### config.mk
export PLATFORM = asap7
export DESIGN_NAME = sap_ctrl_seq_flat
export DESIGN_NICKNAME = d
export VERILOG_FILES = /design/src/rtl/sap_ctrl_seq_if.sv /design/src/rtl/sap_ctrl_seq.sv /design/src/flat_wrapper.sv
export SDC_FILE = /design/constraint.sdc
export NUM_CORES = 1
export LEC_CHECK = 0
export ABC_AREA = 1
export BUFFER_PORTS_ARGS = -buffer_cell BUFx2_ASAP7_75t_R
export CELL_PAD_IN_SITES_DETAIL_PLACEMENT = 1
export CELL_PAD_IN_SITES_GLOBAL_PLACEMENT = 1
export CORE_MARGIN = 1.5
export CORE_UTILIZATION = 40
export CORNER = WC
export CTS_BUF_LIST = BUFx16f_ASAP7_75t_R
export CTS_CLUSTER_DIAMETER = 8
export CTS_CLUSTER_SIZE = 25
export DETAILED_ROUTE_END_ITERATION = 16
export PLACE_DENSITY = 0.85
export SYNTH_ARGS = -nofsm -noshare
export SYNTH_HDL_FRONTEND = slang
export SYNTH_SLANG_ARGS = --single-unit
### constraint.sdc
# times in ps, capacitances in fF
create_clock -name clk -period 490 [get_ports clk]
set_input_delay 98 -clock clk [delete_from_list [all_inputs] [get_ports clk]]
set_output_delay 98 -clock clk [all_outputs]
set_load 2 [all_outputs]
### src/rtl/sap_ctrl_seq_if.sv
// Control bundle between the SAP sequencer (master) and the datapath (slave).
// SAP_CTRL_STEP_EN adds the single-step request line.
interface sap_ctrl_seq_if #(
  parameter int OPW = 4
);
  logic [OPW-1:0] opcode;
  logic           flag_c;
  logic           flag_z;
`ifdef SAP_CTRL_STEP_EN
  logic           step;
`endif
  logic           pc_inc;
  logic           pc_write;
  logic           pc_out_en;
  logic           mar_load;
  logic           ram_out_en;
  logic           ram_write;
  logic           ir_load;
  logic           ir_out_en;
  logic           a_load;
  logic           a_out_en;
  logic           b_load;
  logic           alu_out_en;
  logic           alu_sub;
  logic           flags_load;
  logic           out_load;
  logic           halted;
  logic [2:0]     tstate;

  modport master (
`ifdef SAP_CTRL_STEP_EN
    input  step,
`endif
    input  opcode, flag_c, flag_z,
    output pc_inc, pc_write, pc_out_en, mar_load, ram_out_en, ram_write,
           ir_load, ir_out_en, a_load, a_out_en, b_load, alu_out_en,
           alu_sub, flags_load, out_load, halted, tstate
  );

  modport slave (
`ifdef SAP_CTRL_STEP_EN
    output step,
`endif
    output opcode, flag_c, flag_z,
    input  pc_inc, pc_write, pc_out_en, mar_load, ram_out_en, ram_write,
           ir_load, ir_out_en, a_load, a_out_en, b_load, alu_out_en,
           alu_sub, flags_load, out_load, halted, tstate
  );
endinterface

### src/rtl/sap_ctrl_seq.sv
// SAP fetch/decode/execute sequencer: T-state ring plus opcode decode into bus strobes; no backpressure.
// Strobes registered from next-state decode (T2 decodes live IR/flags); SAP_CTRL_STEP_EN adds a WAIT gate before T0.
module sap_ctrl_seq #(
  parameter int             OPW    = 4,
  parameter logic [OPW-1:0] HLT_OP = OPW'(4'hF)
) (
  input logic            clk,
  input logic            rst,
  sap_ctrl_seq_if.master ctl
);

  localparam logic [OPW-1:0] OP_LDA = OPW'(1);
  localparam logic [OPW-1:0] OP_ADD = OPW'(2);
  localparam logic [OPW-1:0] OP_SUB = OPW'(3);
  localparam logic [OPW-1:0] OP_STA = OPW'(4);
  localparam logic [OPW-1:0] OP_LDI = OPW'(5);
  localparam logic [OPW-1:0] OP_JMP = OPW'(6);
  localparam logic [OPW-1:0] OP_JC  = OPW'(7);
  localparam logic [OPW-1:0] OP_JZ  = OPW'(8);
  localparam logic [OPW-1:0] OP_OUT = OPW'(14);

  typedef enum logic [2:0] {
    S_RST, S_T0, S_T1, S_T2, S_T3, S_T4, S_HALT, S_WAIT
  } state_t;

  typedef struct packed {
    logic pc_inc;
    logic pc_write;
    logic pc_out_en;
    logic mar_load;
    logic ram_out_en;
    logic ram_write;
    logic ir_load;
    logic ir_out_en;
    logic a_load;
    logic a_out_en;
    logic b_load;
    logic alu_out_en;
    logic alu_sub;
    logic flags_load;
    logic out_load;
  } strb_t;

  state_t         state_q, state_d;
  strb_t          strb_q, strb_d, t2_strb, strb;
  logic [2:0]     tstate_q, tstate_d;
  logic           halted_q;
  logic           step;
  logic [OPW-1:0] opcode;
  logic           is_alu, is_mem;

`ifdef SAP_CTRL_STEP_EN
  localparam state_t S_NEXT = S_WAIT;
  assign step = ctl.step;
`else
  localparam state_t S_NEXT = S_T0;
  assign step = 1'b0;
`endif

  assign opcode = ctl.opcode;
  assign is_alu = (opcode == OP_ADD) || (opcode == OP_SUB);
  assign is_mem = is_alu || (opcode == OP_LDA) || (opcode == OP_STA);

  always_comb begin
    state_d  = state_q;
    strb_d   = '0;
    t2_strb  = '0;
    tstate_d = 3'd0;

    case (state_q)
      S_RST:   state_d = S_NEXT;
      S_WAIT:  if (step) state_d = S_T0;
      S_T0:    state_d = S_T1;
      S_T1:    state_d = S_T2;
      S_T2: begin
        if (opcode == HLT_OP) state_d = S_HALT;
        else if (is_mem)      state_d = S_T3;
        else                  state_d = S_NEXT;
      end
      S_T3:    state_d = is_alu ? S_T4 : S_NEXT;
      S_T4:    state_d = S_NEXT;
      S_HALT:  state_d = S_HALT;
      default: state_d = S_RST;
    endcase

    // Strobes for the state being entered; T3/T4 use the IR already loaded during T1.
    case (state_d)
      S_T0: begin
        tstate_d         = 3'd0;
        strb_d.pc_out_en = 1'b1;
        strb_d.mar_load  = 1'b1;
      end
      S_T1: begin
        tstate_d          = 3'd1;
        strb_d.ram_out_en = 1'b1;
        strb_d.ir_load    = 1'b1;
        strb_d.pc_inc     = 1'b1;
      end
      S_T2: tstate_d = 3'd2;
      S_T3: begin
        tstate_d = 3'd3;
        if (opcode == OP_LDA) begin
          strb_d.ram_out_en = 1'b1;
          strb_d.a_load     = 1'b1;
        end else if (is_alu) begin
          strb_d.ram_out_en = 1'b1;
          strb_d.b_load     = 1'b1;
        end else if (opcode == OP_STA) begin
          strb_d.a_out_en  = 1'b1;
          strb_d.ram_write = 1'b1;
        end
      end
      S_T4: begin
        tstate_d          = 3'd4;
        strb_d.alu_out_en = 1'b1;
        strb_d.a_load     = 1'b1;
        strb_d.flags_load = 1'b1;
        strb_d.alu_sub    = (opcode == OP_SUB);
      end
      S_HALT:  tstate_d = 3'd5;
      S_WAIT:  tstate_d = 3'd6;
      default: tstate_d = 3'd0;
    endcase

    // The opcode only exists once IR has loaded, so T2 decodes the IR/flag registers directly.
    if ((state_q == S_T2) && (opcode != HLT_OP)) begin
      if (is_mem) begin
        t2_strb.ir_out_en = 1'b1;
        t2_strb.mar_load  = 1'b1;
      end else if (opcode == OP_LDI) begin
        t2_strb.ir_out_en = 1'b1;
        t2_strb.a_load    = 1'b1;
      end else if ((opcode == OP_JMP) || ((opcode == OP_JC) && ctl.flag_c) ||
                   ((opcode == OP_JZ) && ctl.flag_z)) begin
        t2_strb.ir_out_en = 1'b1;
        t2_strb.pc_write  = 1'b1;
      end else if (opcode == OP_OUT) begin
        t2_strb.a_out_en = 1'b1;
        t2_strb.out_load = 1'b1;
      end
    end
  end

  always_ff @(posedge clk or negedge rst) begin
    if (!rst) begin
      state_q  <= S_RST;
      strb_q   <= '0;
      tstate_q <= 3'd0;
      halted_q <= 1'b0;
    end else begin
      state_q  <= state_d;
      strb_q   <= strb_d;
      tstate_q <= tstate_d;
      halted_q <= (state_d == S_HALT);
    end
  end

  assign strb = strb_q | t2_strb;

  assign ctl.pc_inc     = strb.pc_inc;
  assign ctl.pc_write   = strb.pc_write;
  assign ctl.pc_out_en  = strb.pc_out_en;
  assign ctl.mar_load   = strb.mar_load;
  assign ctl.ram_out_en = strb.ram_out_en;
  assign ctl.ram_write  = strb.ram_write;
  assign ctl.ir_load    = strb.ir_load;
  assign ctl.ir_out_en  = strb.ir_out_en;
  assign ctl.a_load     = strb.a_load;
  assign ctl.a_out_en   = strb.a_out_en;
  assign ctl.b_load     = strb.b_load;
  assign ctl.alu_out_en = strb.alu_out_en;
  assign ctl.alu_sub    = strb.alu_sub;
  assign ctl.flags_load = strb.flags_load;
  assign ctl.out_load   = strb.out_load;
  assign ctl.halted     = halted_q;
  assign ctl.tstate     = tstate_q;

endmodule

### src/flat_wrapper.sv
// flat-port wrapper written by rule: the top's interface ports become plain ports
module sap_ctrl_seq_flat 
#(
  parameter int             OPW    = 4,
  parameter logic [OPW-1:0] HLT_OP = OPW'(4'hF)
)
  (clk, rst, ctl_opcode, ctl_flag_c, ctl_flag_z, ctl_pc_inc, ctl_pc_write, ctl_pc_out_en, ctl_mar_load, ctl_ram_out_en, ctl_ram_write, ctl_ir_load, ctl_ir_out_en, ctl_a_load, ctl_a_out_en, ctl_b_load, ctl_alu_out_en, ctl_alu_sub, ctl_flags_load, ctl_out_load, ctl_halted, ctl_tstate);
  sap_ctrl_seq_if #(.OPW(OPW)) ctl_i ();
  input logic clk;
  input logic rst;
  input wire logic [$bits(ctl_i.opcode)-1:0] ctl_opcode;
  input wire logic [$bits(ctl_i.flag_c)-1:0] ctl_flag_c;
  input wire logic [$bits(ctl_i.flag_z)-1:0] ctl_flag_z;
  output wire logic [$bits(ctl_i.pc_inc)-1:0] ctl_pc_inc;
  output wire logic [$bits(ctl_i.pc_write)-1:0] ctl_pc_write;
  output wire logic [$bits(ctl_i.pc_out_en)-1:0] ctl_pc_out_en;
  output wire logic [$bits(ctl_i.mar_load)-1:0] ctl_mar_load;
  output wire logic [$bits(ctl_i.ram_out_en)-1:0] ctl_ram_out_en;
  output wire logic [$bits(ctl_i.ram_write)-1:0] ctl_ram_write;
  output wire logic [$bits(ctl_i.ir_load)-1:0] ctl_ir_load;
  output wire logic [$bits(ctl_i.ir_out_en)-1:0] ctl_ir_out_en;
  output wire logic [$bits(ctl_i.a_load)-1:0] ctl_a_load;
  output wire logic [$bits(ctl_i.a_out_en)-1:0] ctl_a_out_en;
  output wire logic [$bits(ctl_i.b_load)-1:0] ctl_b_load;
  output wire logic [$bits(ctl_i.alu_out_en)-1:0] ctl_alu_out_en;
  output wire logic [$bits(ctl_i.alu_sub)-1:0] ctl_alu_sub;
  output wire logic [$bits(ctl_i.flags_load)-1:0] ctl_flags_load;
  output wire logic [$bits(ctl_i.out_load)-1:0] ctl_out_load;
  output wire logic [$bits(ctl_i.halted)-1:0] ctl_halted;
  output wire logic [$bits(ctl_i.tstate)-1:0] ctl_tstate;
  assign ctl_i.opcode = ctl_opcode;
  assign ctl_i.flag_c = ctl_flag_c;
  assign ctl_i.flag_z = ctl_flag_z;
  assign ctl_pc_inc = ctl_i.pc_inc;
  assign ctl_pc_write = ctl_i.pc_write;
  assign ctl_pc_out_en = ctl_i.pc_out_en;
  assign ctl_mar_load = ctl_i.mar_load;
  assign ctl_ram_out_en = ctl_i.ram_out_en;
  assign ctl_ram_write = ctl_i.ram_write;
  assign ctl_ir_load = ctl_i.ir_load;
  assign ctl_ir_out_en = ctl_i.ir_out_en;
  assign ctl_a_load = ctl_i.a_load;
  assign ctl_a_out_en = ctl_i.a_out_en;
  assign ctl_b_load = ctl_i.b_load;
  assign ctl_alu_out_en = ctl_i.alu_out_en;
  assign ctl_alu_sub = ctl_i.alu_sub;
  assign ctl_flags_load = ctl_i.flags_load;
  assign ctl_out_load = ctl_i.out_load;
  assign ctl_halted = ctl_i.halted;
  assign ctl_tstate = ctl_i.tstate;
  sap_ctrl_seq #(.OPW(OPW), .HLT_OP(HLT_OP)) u_core (.clk(clk), .rst(rst), .ctl(ctl_i));
endmodule
* Yosys cells after proc, flatten, opt, wreduce, memory -nomap -nowiden
Cells that the tools add are included.
** Storage, ports and cells
- Bits in registers :: 18
- Input port bits :: 8
- Output and inout bits :: 19
- Logic and storage cells :: 85
** Operators by class
- Eq/ne operators :: 25
- Mux-type cells :: 35
- Bitwise logic cells :: 1
- Reductions and logical operators :: 10
** Operator list (count)
- $eq 3x3->1 const B :: 8
- $mux 1 :: 22
- $pmux 3 s7 :: 1
- $pmux 3 s6 :: 1
- $eq 4x3->1 const B :: 4
- $mux 3 :: 5
- $or 15x14->15 :: 1
- $eq 3x2->1 const B :: 4
- $eq 4x4->1 const B :: 3
- $eq 4x2->1 const B :: 2
- $mux 2 :: 4
- $eq 3x1->1 const B :: 2
- $logic_or 1x1->1 :: 5
- $eq 4x1->1 const B :: 1
- $ne 4x4->1 const B :: 1
- $pmux 1 s2 :: 2
- $logic_and 1x1->1 :: 3
- $logic_not 3->1 :: 1
- $reduce_or 2->1 :: 1

* Logic depth before layout (Yosys ltp)
Gate-level depths: netlist of run 1.
- Depth after elaboration :: 9
- Gate-level depth with buffers :: 8
- Depth with buffers taken out :: 8

* Worst setup path before layout of run 1
OpenSTA, ideal clock, no wires.
- Path kind :: reg2out
- From :: register u_core.state_q[1]
- To :: output ctl_mar_load
- Arrival :: 305.2 ps
- Data required time :: 392.0 ps
- Setup slack :: 86.8 ps
- Cell stages (with the launch flop) :: 7
- Buffers on the path :: 0
- Cells stage by stage :: DFFASRHQNx1 > INVx1 > AND3x2 > NAND2x2 > NOR2x1 > INVx1 > NAND2x1
** On the way
- Longest elaborated chain between the ends :: 4
** Ends and longest elaborated chain
- from (decl) :: line sap_ctrl_seq.sv:44 : state_t state_q, state_d;
- from (signal assigned) :: line sap_ctrl_seq.sv:151 : state_q <= state_d;
- $eq 3x2->1 :: line sap_ctrl_seq.sv:126 : if ((state_q == S_T2) && (opcode != HLT_OP)) begin
- $logic_and 1x1->1 :: line sap_ctrl_seq.sv:126
- $mux 1 :: line sap_ctrl_seq.sv:126
- $or 15x14->15 :: line sap_ctrl_seq.sv:158 : assign strb = strb_q | t2_strb;
- to (decl) :: line flat_wrapper.sv:17 : output wire logic [$bits(ctl_i.mar_load)-1:0] ctl_mar_load;
No other way between the ends.

* Worst setup path in the final report of run 1
- From :: register u_core.state_q[0]
- To :: output ctl_mar_load
Same word-level chain as after synthesis.

==> impl_metrics.tcl, run 1 <==
set metrics [dict create \
    path_max_fanout 5 \
    status "complete, no violations" \
    relSlewSlack 0.6974 \
    peakVddDrop_mv 4.630 \
    setup_tns_ps 0 \
    vias 884 \
    grt_most_used_layer "M3" \
    wl_m4_um 11 \
    ios 27 \
    total_power_mw 0.1600 \
    m3_usage 0.09416 \
    post-place-cells 175 \
    final_area_um2 17.39 \
    fill_cells 242 \
    wl_m2_um 92 \
    clock_tree.buffer_depth 2 \
    gr-total-overflow 0 \
    ant_nets 0 \
    synth_area_leader_cell "DFFASRHQNx1" \
    drive_above_1_share 0.4214 \
    avgSynthCellArea_um2 0.1308 \
    cts_sinks 15 \
    cts_hold_buffers 0 \
    drt_iter0_drc 8 \
    synthesis.area_um2 12.69 \
    worstPathRequired_ps 392 \
    row_count 20 \
    fin_crit_ps 473.1 \
    drc 0 \
    netlist_instances 97 \
    n_antenna_cell 0 \
    die_w_um 8.631 \
    worst_pin_slew_ps 96.84 \
    io_buffers 26 \
    core_area_um2 30.33 \
    mostFrequentLayoutCell "BUFx2" \
    placedInstanceArea_um2 16.21 \
    htreeDepth 1 \
    numCtsBuffers 3 \
    rsz0062_at_grt "false" \
    wl_um 252 \
    endpoint_kind "output port" \
    initial_utilization 0.4183 \
    viasPerCell 4.911 \
    ys_warn_count 1 \
    place_congestion 0.4683 \
    final_cell_mix "29 x BUFx2, 19 x INVx1, 15 x DFFASRHQNx1, 15 x TIEHIx1, 11 x NOR2x1" \
    cts_tree "done" \
    synth_cell_types 21 \
    final_max_slew_viol_count 0 \
    synth_compound_area_frac 0.09770 \
    die-area_um2 74.49 \
    worstReg2RegStart "u_core.state_q[0]$_DFF_PN0_" \
    clk_latency_ps 49 \
    wl_per_cell_um 1.400 \
    synth_xor_xnor_area_share 0 \
    path_clk_slew_ps 13 \
    clock_skew_ps 1.722 \
    grtUsagem4 0.01235 \
    synth-simple-area-share 0.3310 \
    cts_root_buf "BUFx16f" \
    instances_no_fill 180 \
    dp_hpwl_um 211.9 \
    fmax_ghz 2.114 \
    worstSetupStartpointType "flop" \
    grtUsagem2 0.08165 \
    finalSetupViolations 0 \
    grt_pass1_wl_um 422 \
    synth_seq_area_share 0.4483 \
    critPathKind "reg -> out" \
    synthAdderAreaFrac 0 \
    wl_m3_um 132 \
    cap_violations 0 \
    fin_nets 149 \
    die_h_um 8.631 \
    track_usage 0.04352 \
    synth_comb_area_leader "simple AND/OR/NAND/NOR gates" \
    p_leak_nw 184.8 \
    holdCritPathClass "in -> async" \
    cp.arrival_ps 375 \
    drt-pass1-iter-count 2 \
    grt_start_max_net_pins 16 \
    synth_area_leaders "DFFASRHQNx1 45%, NOR2x1 7.6%, NOR2x2 6.9%" \
    synth_seq_cells 15 \
    p_per_area_mw_per_mm2 9201 \
    synth_top_area_share 0.4483 \
    syn_to_final_growth_pct 37.12 \
    cp-startpoint "u_core.state_q[0]$_DFF_PN0_" \
    grt_pass1_vias 900 \
    fin_crit_sh 0.9655 \
    finalHoldViolations 0 \
    fin_hold_ws_ps 60.55 \
]
[per-layer routing]
metal  share of wire  vias to the layer above
M7                 0                        -
M6                 0                        0
M3              0.52                       36
M4             0.044                       18
M2              0.37                      476
M5             0.060                        0
M1                 -                      354
[registers in the layout (all words and copies together) (netlist names)]
name               flops
u_core.ctl.halted      1
u_core.ctl.tstate      3
u_core.strb_q          8
u_core.state_q         3
[critical path: stages, from the launching register on]
cell	delay, ps
DFFASRHQNx1	98
INVx2	31
AND3x4	52
NAND2x2	25
NOR2x1	33
INVx1	29
NAND2x1	20
BUFx2	35
[cells by family after synthesis]
family | count (synthesis)
other cells | 1
buf+inv | 29
flops | 15
compound gates | 12
simple gates | 40
[where the power goes]
group / switching [mW] / internal [mW] / total, mW
clock: 0.0113 / 0.0333 / 0.0446
sequential: 0.00397 / 0.0367 / 0.0407
combinational: 0.0441 / 0.0305 / 0.0747
[stage by stage]
stage	util	setup WS, ps
2_1_floorplan	-	86.81
4_1_cts	0.5736	14.20
3_5_place_dp	0.5346	35.06
5_1_grt	0.5736	2.828
6_report	0.5736	16.93
3_3_place_gp	0.5346	40.43
[timing repair]
action,CTS,global route
resized for setup,1,0
setup endpoints to repair,1,0
setup buffers,1,0
[worst paths after layout]
path	to	cells past startpoint	slack, ps
max	ctl_mar_load	7	17
min	u_core.state_q[2]$_DFF_PN0_	1	61
max reg2reg	u_core.ctl.tstate[1]$_DFF_PN0_	6	167
min reg2reg	u_core.strb_q[14]$_DFF_PN0_	2	127
max in group asynchronous	u_core.strb_q[5]$_DFF_PN0_	1	407
min in group clk	u_core.strb_q[2]$_DFF_PN0_	2	97
[final cells by class]
cell class / count / area, µm² / area share
tap: 40 / 1.166 / 0.06706
clock inverter: 1 / 0.04374 / 0.002515
inverter: 25 / 1.225 / 0.07041
tie: 15 / 0.6561 / 0.03772
sequential: 15 / 5.686 / 0.3269
multi-input combinational: 52 / 5.540 / 0.3185
timing repair buffer: 29 / 2.114 / 0.1215
clock buffer: 3 / 0.9623 / 0.05532
[cell usage after synthesis (all sizes together)]
master     number
BUF             4
OAI21           3
AO21            5
OR3             2
INV            25
OA21            1
AND2            7
AND3            5
OR4             1
NAND2           7
DFFASRHQN      15
AND4            1
NOR2           17
TIEHI           1
AOI21           3
Power figures use the tool's default switching activity.
==> run 2, diff against run 1 <==
Settings changed: CORE_UTILIZATION 40 to 43, PLACE_DENSITY 0.85 to 0.9.
Clock period 490 ps to 600 ps, I/O delays scaled along.
==> impl_metrics.tcl, run 2 (synthesized netlist as in run 1, its figures left out) <==
set metrics [dict create \
    instances_no_fill 175 \
    crit_path_cell_trace "INVx1, AND3x2, NAND2x2, NOR2x1, INVx1, NAND2x1, BUFx2" \
    worstSetupStartpointType "flop" \
    wl_m2_um 82 \
    path_clk_slew_ps 13 \
    cts_hold_buffers 0 \
    die_h_um 8.431 \
    gr-total-overflow 0 \
    rsz0062_at_grt "false" \
    fmax_ghz 1.881 \
    viasPerCell 4.937 \
    vias 864 \
    finalHoldViolations 0 \
    routed.top_layer "M5" \
    mostFrequentLayoutCell "BUFx2" \
    p_leak_nw 180.8 \
    drt_iter0_drc 9 \
    finalSetupViolations 0 \
    total_power_mw 0.1275 \
    row_count 19 \
    relSlewSlack 0.6924 \
    final_cell_mix "26 x BUFx2, 18 x INVx1, 15 x DFFASRHQNx1, 15 x TIEHIx1, 11 x NOR2x1" \
    fill_cells 221 \
    peakVddDrop_mv 4.288 \
    wl_m4_um 21 \
    grt_start_max_net_pins 16 \
    cts.repair.resized 0 \
    p_per_area_mw_per_mm2 7487 \
    cts_sinks 15 \
    cts_root_buf "BUFx16f" \
    place_ws_ps 102.6 \
    final_max_slew_viol_count 0 \
    place_congestion 0.4800 \
    clock_skew_ps 1.570 \
    cp_slowest_cell "DFFASRHQNx1" \
    path_max_fanout 5 \
    wl_um 251 \
    die_w_um 8.431 \
    postLayoutSetupSlackWorst_ps 68.24 \
    grt_pass1_wl_um 421 \
    syn_to_final_growth_pct 34.25 \
    core_area_um2 27.70 \
    wl_per_cell_um 1.434 \
    setup_tns_ps 0 \
    post-place-cells 171 \
    critPathKind "reg -> out" \
    drt-pass1-iter-count 2 \
    n_antenna_cell 0 \
    track_usage 0.04754 \
    drive_above_1_share 0.4161 \
    htreeDepth 1 \
    crit_path_frequent_cell "INVx1" \
    wl_m3_um 131 \
    status "complete, no violations" \
    die-area_um2 71.08 \
    cp.arrival_ps 412 \
    largest_reg_flops 8 \
    initial_utilization 0.4579 \
    numCtsBuffers 3 \
    clk_latency_ps 49 \
    grt_pass1_vias 924 \
    io_buffers 26 \
    ios 27 \
    top_register "u_core.strb_q" \
    cpPeakStageDelay_ps 113 \
    ant_nets 0 \
    dp_hpwl_um 216.6 \
    fin_nets 146 \
    fin_crit_ps 531.8 \
    cap_violations 0 \
    cts_tree "done" \
    cp.buffers_inverters 3 \
    endpoint_kind "output port" \
    crit_family "simple AND/OR/NAND/NOR gates" \
    clock_tree.buffer_depth 2 \
    holdCritPathClass "in -> async" \
    worst_pin_slew_ps 98.42 \
    worstPathRequired_ps 480 \
    drc 0 \
    cts_setup_buffers 0 \
    fin_crit_sh 0.8863 \
]
-- run 2: cell count changes in the layout (fill, tap and decap cells not counted) --
cell | previous run | this run
INVx2 | 5 | 6
AND3x2 | 0 | 1
INVx1 | 19 | 18
BUFx2 | 29 | 26
AND3x4 | 1 | 0
-- run 2: final timing paths --
check / start / to / slack [ps] / depth (start not counted)
max: u_core.state_q[1]$_DFF_PN0_ / ctl_mar_load / 68 / 7
min: rst / u_core.ctl.tstate[0]$_DFF_PN0_ / 82 / 1
max reg2reg: u_core.state_q[1]$_DFF_PN0_ / u_core.ctl.tstate[1]$_DFF_PN0_ / 238 / 6
min reg2reg: u_core.state_q[1]$_DFF_PN0_ / u_core.ctl.tstate[1]$_DFF_PN0_ / 130 / 2
max in group asynchronous: rst / u_core.strb_q[2]$_DFF_PN0_ / 494 / 1
min in group clk: ctl_opcode[0] / u_core.strb_q[2]$_DFF_PN0_ / 120 / 2
-- run 2: report_power, final --
group          switching, mW  internal, mW  leakage, nW
Clock                0.00955        0.0273         21.9
Sequential           0.00519        0.0299         31.4
Combinational         0.0330        0.0223          127
Total                 0.0478        0.0795          181
-- run 2: cell type report --
cell class              instances  area (µm²)  share of cell area
tie cells                      15      0.6561             0.03853
well taps                      38       1.108             0.06507
flip-flops and latches         15       5.686              0.3339
clock inverters                 1     0.05832            0.003425
clock buffers                   3      0.9623             0.05651
repair buffers                 26       1.895              0.1113
multi-input cells              52       5.438              0.3194
inverters                      25       1.225             0.07192
-- run 2: worst register-to-register path: stages (launching register included) --
cell         delay (ps)
DFFASRHQNx1         113
INVx1                34
AND3x2               64
NAND2x2              32
NOR2x1               36
INVx1                29
NAND2x1              21
-- run 2: through the flow --
stage / utilization / hold slack (ps) / cell area [µm²]
after floorplan: - / 91.75 / 13.30
after global routing: 0.6147 / 85.61 / 17.03
final: 0.6147 / 81.99 / 17.03
after detailed placement: 0.5779 / 128.5 / 16.01
after global placement: 0.5779 / 124.4 / 16.01
after CTS: 0.6147 / 83.03 / 17.03
-- run 2: per-layer routing --
metal,vias up,track usage
M7,-,0
M6,0,0
M5,0,0.02524
M4,17,0.01715
M3,40,0.1033
M2,459,0.08571
M1,348,-
==> run 3, diff against run 2 <==
Settings changed: CORE_UTILIZATION 43 to 40, PLACE_DENSITY 0.9 to 0.85.
Clock period 600 ps to 530 ps, I/O delays scaled along.
==> impl_metrics.tcl, run 3 (synthesized netlist as in run 1, its figures left out) <==
set metrics [dict create \
    drc 0 \
    row_count 20 \
    die_h_um 8.631 \
    relSlewSlack 0.6944 \
    setup_tns_ps 0 \
    holdCritPathClass "in -> async" \
    cts_setup_buffers 0 \
    final_max_slew_viol_count 0 \
    status "complete, no violations" \
    fin_hold_ws_ps 68.01 \
    cts_hold_buffers 0 \
    gr-total-overflow 0 \
    final_area_um2 17.07 \
    fin_crit_ps 512.5 \
    cp.arrival_ps 406 \
    r2r_slack_ps 176 \
    grt_pass1_vias 881 \
    grt_start_max_net_pins 16 \
    crit_path_cell_trace "INVx1, AND3x2, NAND2x2, NOR2x1, INVx1, NAND2x1, BUFx2" \
    largest_reg_flops 8 \
    fin_crit_sh 0.9670 \
    cts_tree "done" \
    reg2reg_to "u_core.ctl.tstate[1]$_DFF_PN0_" \
    peakVddDrop_mv 4.314 \
    place_congestion 0.4663 \
    fin_nets 146 \
    wl_per_cell_um 1.339 \
    top_register "u_core.strb_q" \
    worstPathRequired_ps 424 \
    wl_m4_um 18 \
    die-area_um2 74.49 \
    placedInstanceArea_um2 16.07 \
    cts_sinks 15 \
    fmax_ghz 1.951 \
    cts.repair.resized 0 \
    critPathKind "reg -> out" \
    p_per_area_mw_per_mm2 8359 \
    numCtsBuffers 3 \
    wl_um 237 \
    clock_skew_ps 1.726 \
    clock_tree.buffer_depth 2 \
    p_leak_nw 180.4 \
    crit_family "simple AND/OR/NAND/NOR gates" \
    post-place-cells 173 \
    vias 866 \
    n_antenna_cell 0 \
    cap_violations 0 \
    worst_r2r_path_depth 6 \
    wl_m2_um 81 \
    postLayoutSetupSlackWorst_ps 17.51 \
    finalSetupViolations 0 \
    clk_latency_ps 49 \
    drt_iter0_drc 28 \
    seqCellArea_um2 5.686 \
    drt-pass1-iter-count 2 \
    path_clk_slew_ps 13 \
    rsz0062_at_grt "false" \
    worstReg2RegStart "u_core.state_q[1]$_DFF_PN0_" \
    worstSetupStartpointType "flop" \
    fill_cells 236 \
    crit_path_frequent_cell "INVx1" \
    dp_hpwl_um 207.5 \
    grt_pass1_wl_um 401 \
    mostFrequentLayoutCell "BUFx2" \
    path_max_fanout 5 \
    final_cell_mix "26 x BUFx2, 19 x INVx1, 15 x DFFASRHQNx1, 15 x TIEHIx1, 11 x NOR2x1" \
    syn_to_final_growth_pct 34.59 \
    wl_m3_um 114 \
    io_buffers 26 \
    htreeDepth 1 \
    core_area_um2 30.33 \
    finalHoldViolations 0 \
    initial_utilization 0.4183 \
    total_power_mw 0.1427 \
    drive_above_1_share 0.4088 \
    fin_util 0.5630 \
    viasPerCell 4.893 \
    place_ws_ps 58.12 \
    die_w_um 8.631 \
    instances_no_fill 177 \
    multi_input_area_um2 5.438 \
    cpPeakStageDelay_ps 113 \
    cts_root_buf "BUFx16f" \
    track_usage 0.04167 \
    worst_pin_slew_ps 97.79 \
    cp.buffers_inverters 3 \
    ios 27 \
    endpoint_kind "output port" \
    cp_slowest_cell "DFFASRHQNx1" \
    ant_nets 0 \
]
## run 3: where the power goes
group,total [mW],switching (mW),internal [mW],leakage [nW]
clock,0.0410,0.0102,0.0308,21.6
sequential,0.0397,0.00575,0.0339,31.4
combinational,0.0620,0.0366,0.0252,127
## run 3: worst max-delay path by stage
stage                                 from  slack [ps]  cells after the start      endpoint
3_3_place_gp                 ctl_opcode[2]          64                      8  ctl_mar_load
4_1_cts        u_core.state_q[1]$_DFF_PN0_          17                      7  ctl_mar_load
3_5_place_dp                 ctl_opcode[2]          58                      8  ctl_mar_load
2_1_floorplan  u_core.state_q[1]$_DFF_PN0_         119                      6  ctl_mar_load
6_report       u_core.state_q[1]$_DFF_PN0_          18                      7  ctl_mar_load
5_1_grt        u_core.state_q[1]$_DFF_PN0_           1                      7  ctl_mar_load
## run 3: cell type report
| cell class | count | area share |
|---|---|---|
| clock buffers | 3 | 0.05636 |
| clock inverters | 1 | 0.002562 |
| inverters | 25 | 0.07173 |
| multi-input cells | 52 | 0.3185 |
| flip-flops and latches | 15 | 0.3330 |
| well taps | 40 | 0.06832 |
| tie cells | 15 | 0.03843 |
| repair buffers | 26 | 0.1110 |
## run 3: metal layers
metal	part of all wire	vias to the layer above	track usage
M1	-	348	-
M2	0.34	454	0.07844
M3	0.48	43	0.08198
M4	0.076	21	0.01288
M5	0.093	0	0.03162
M6	0	0	0
M7	0	-	0
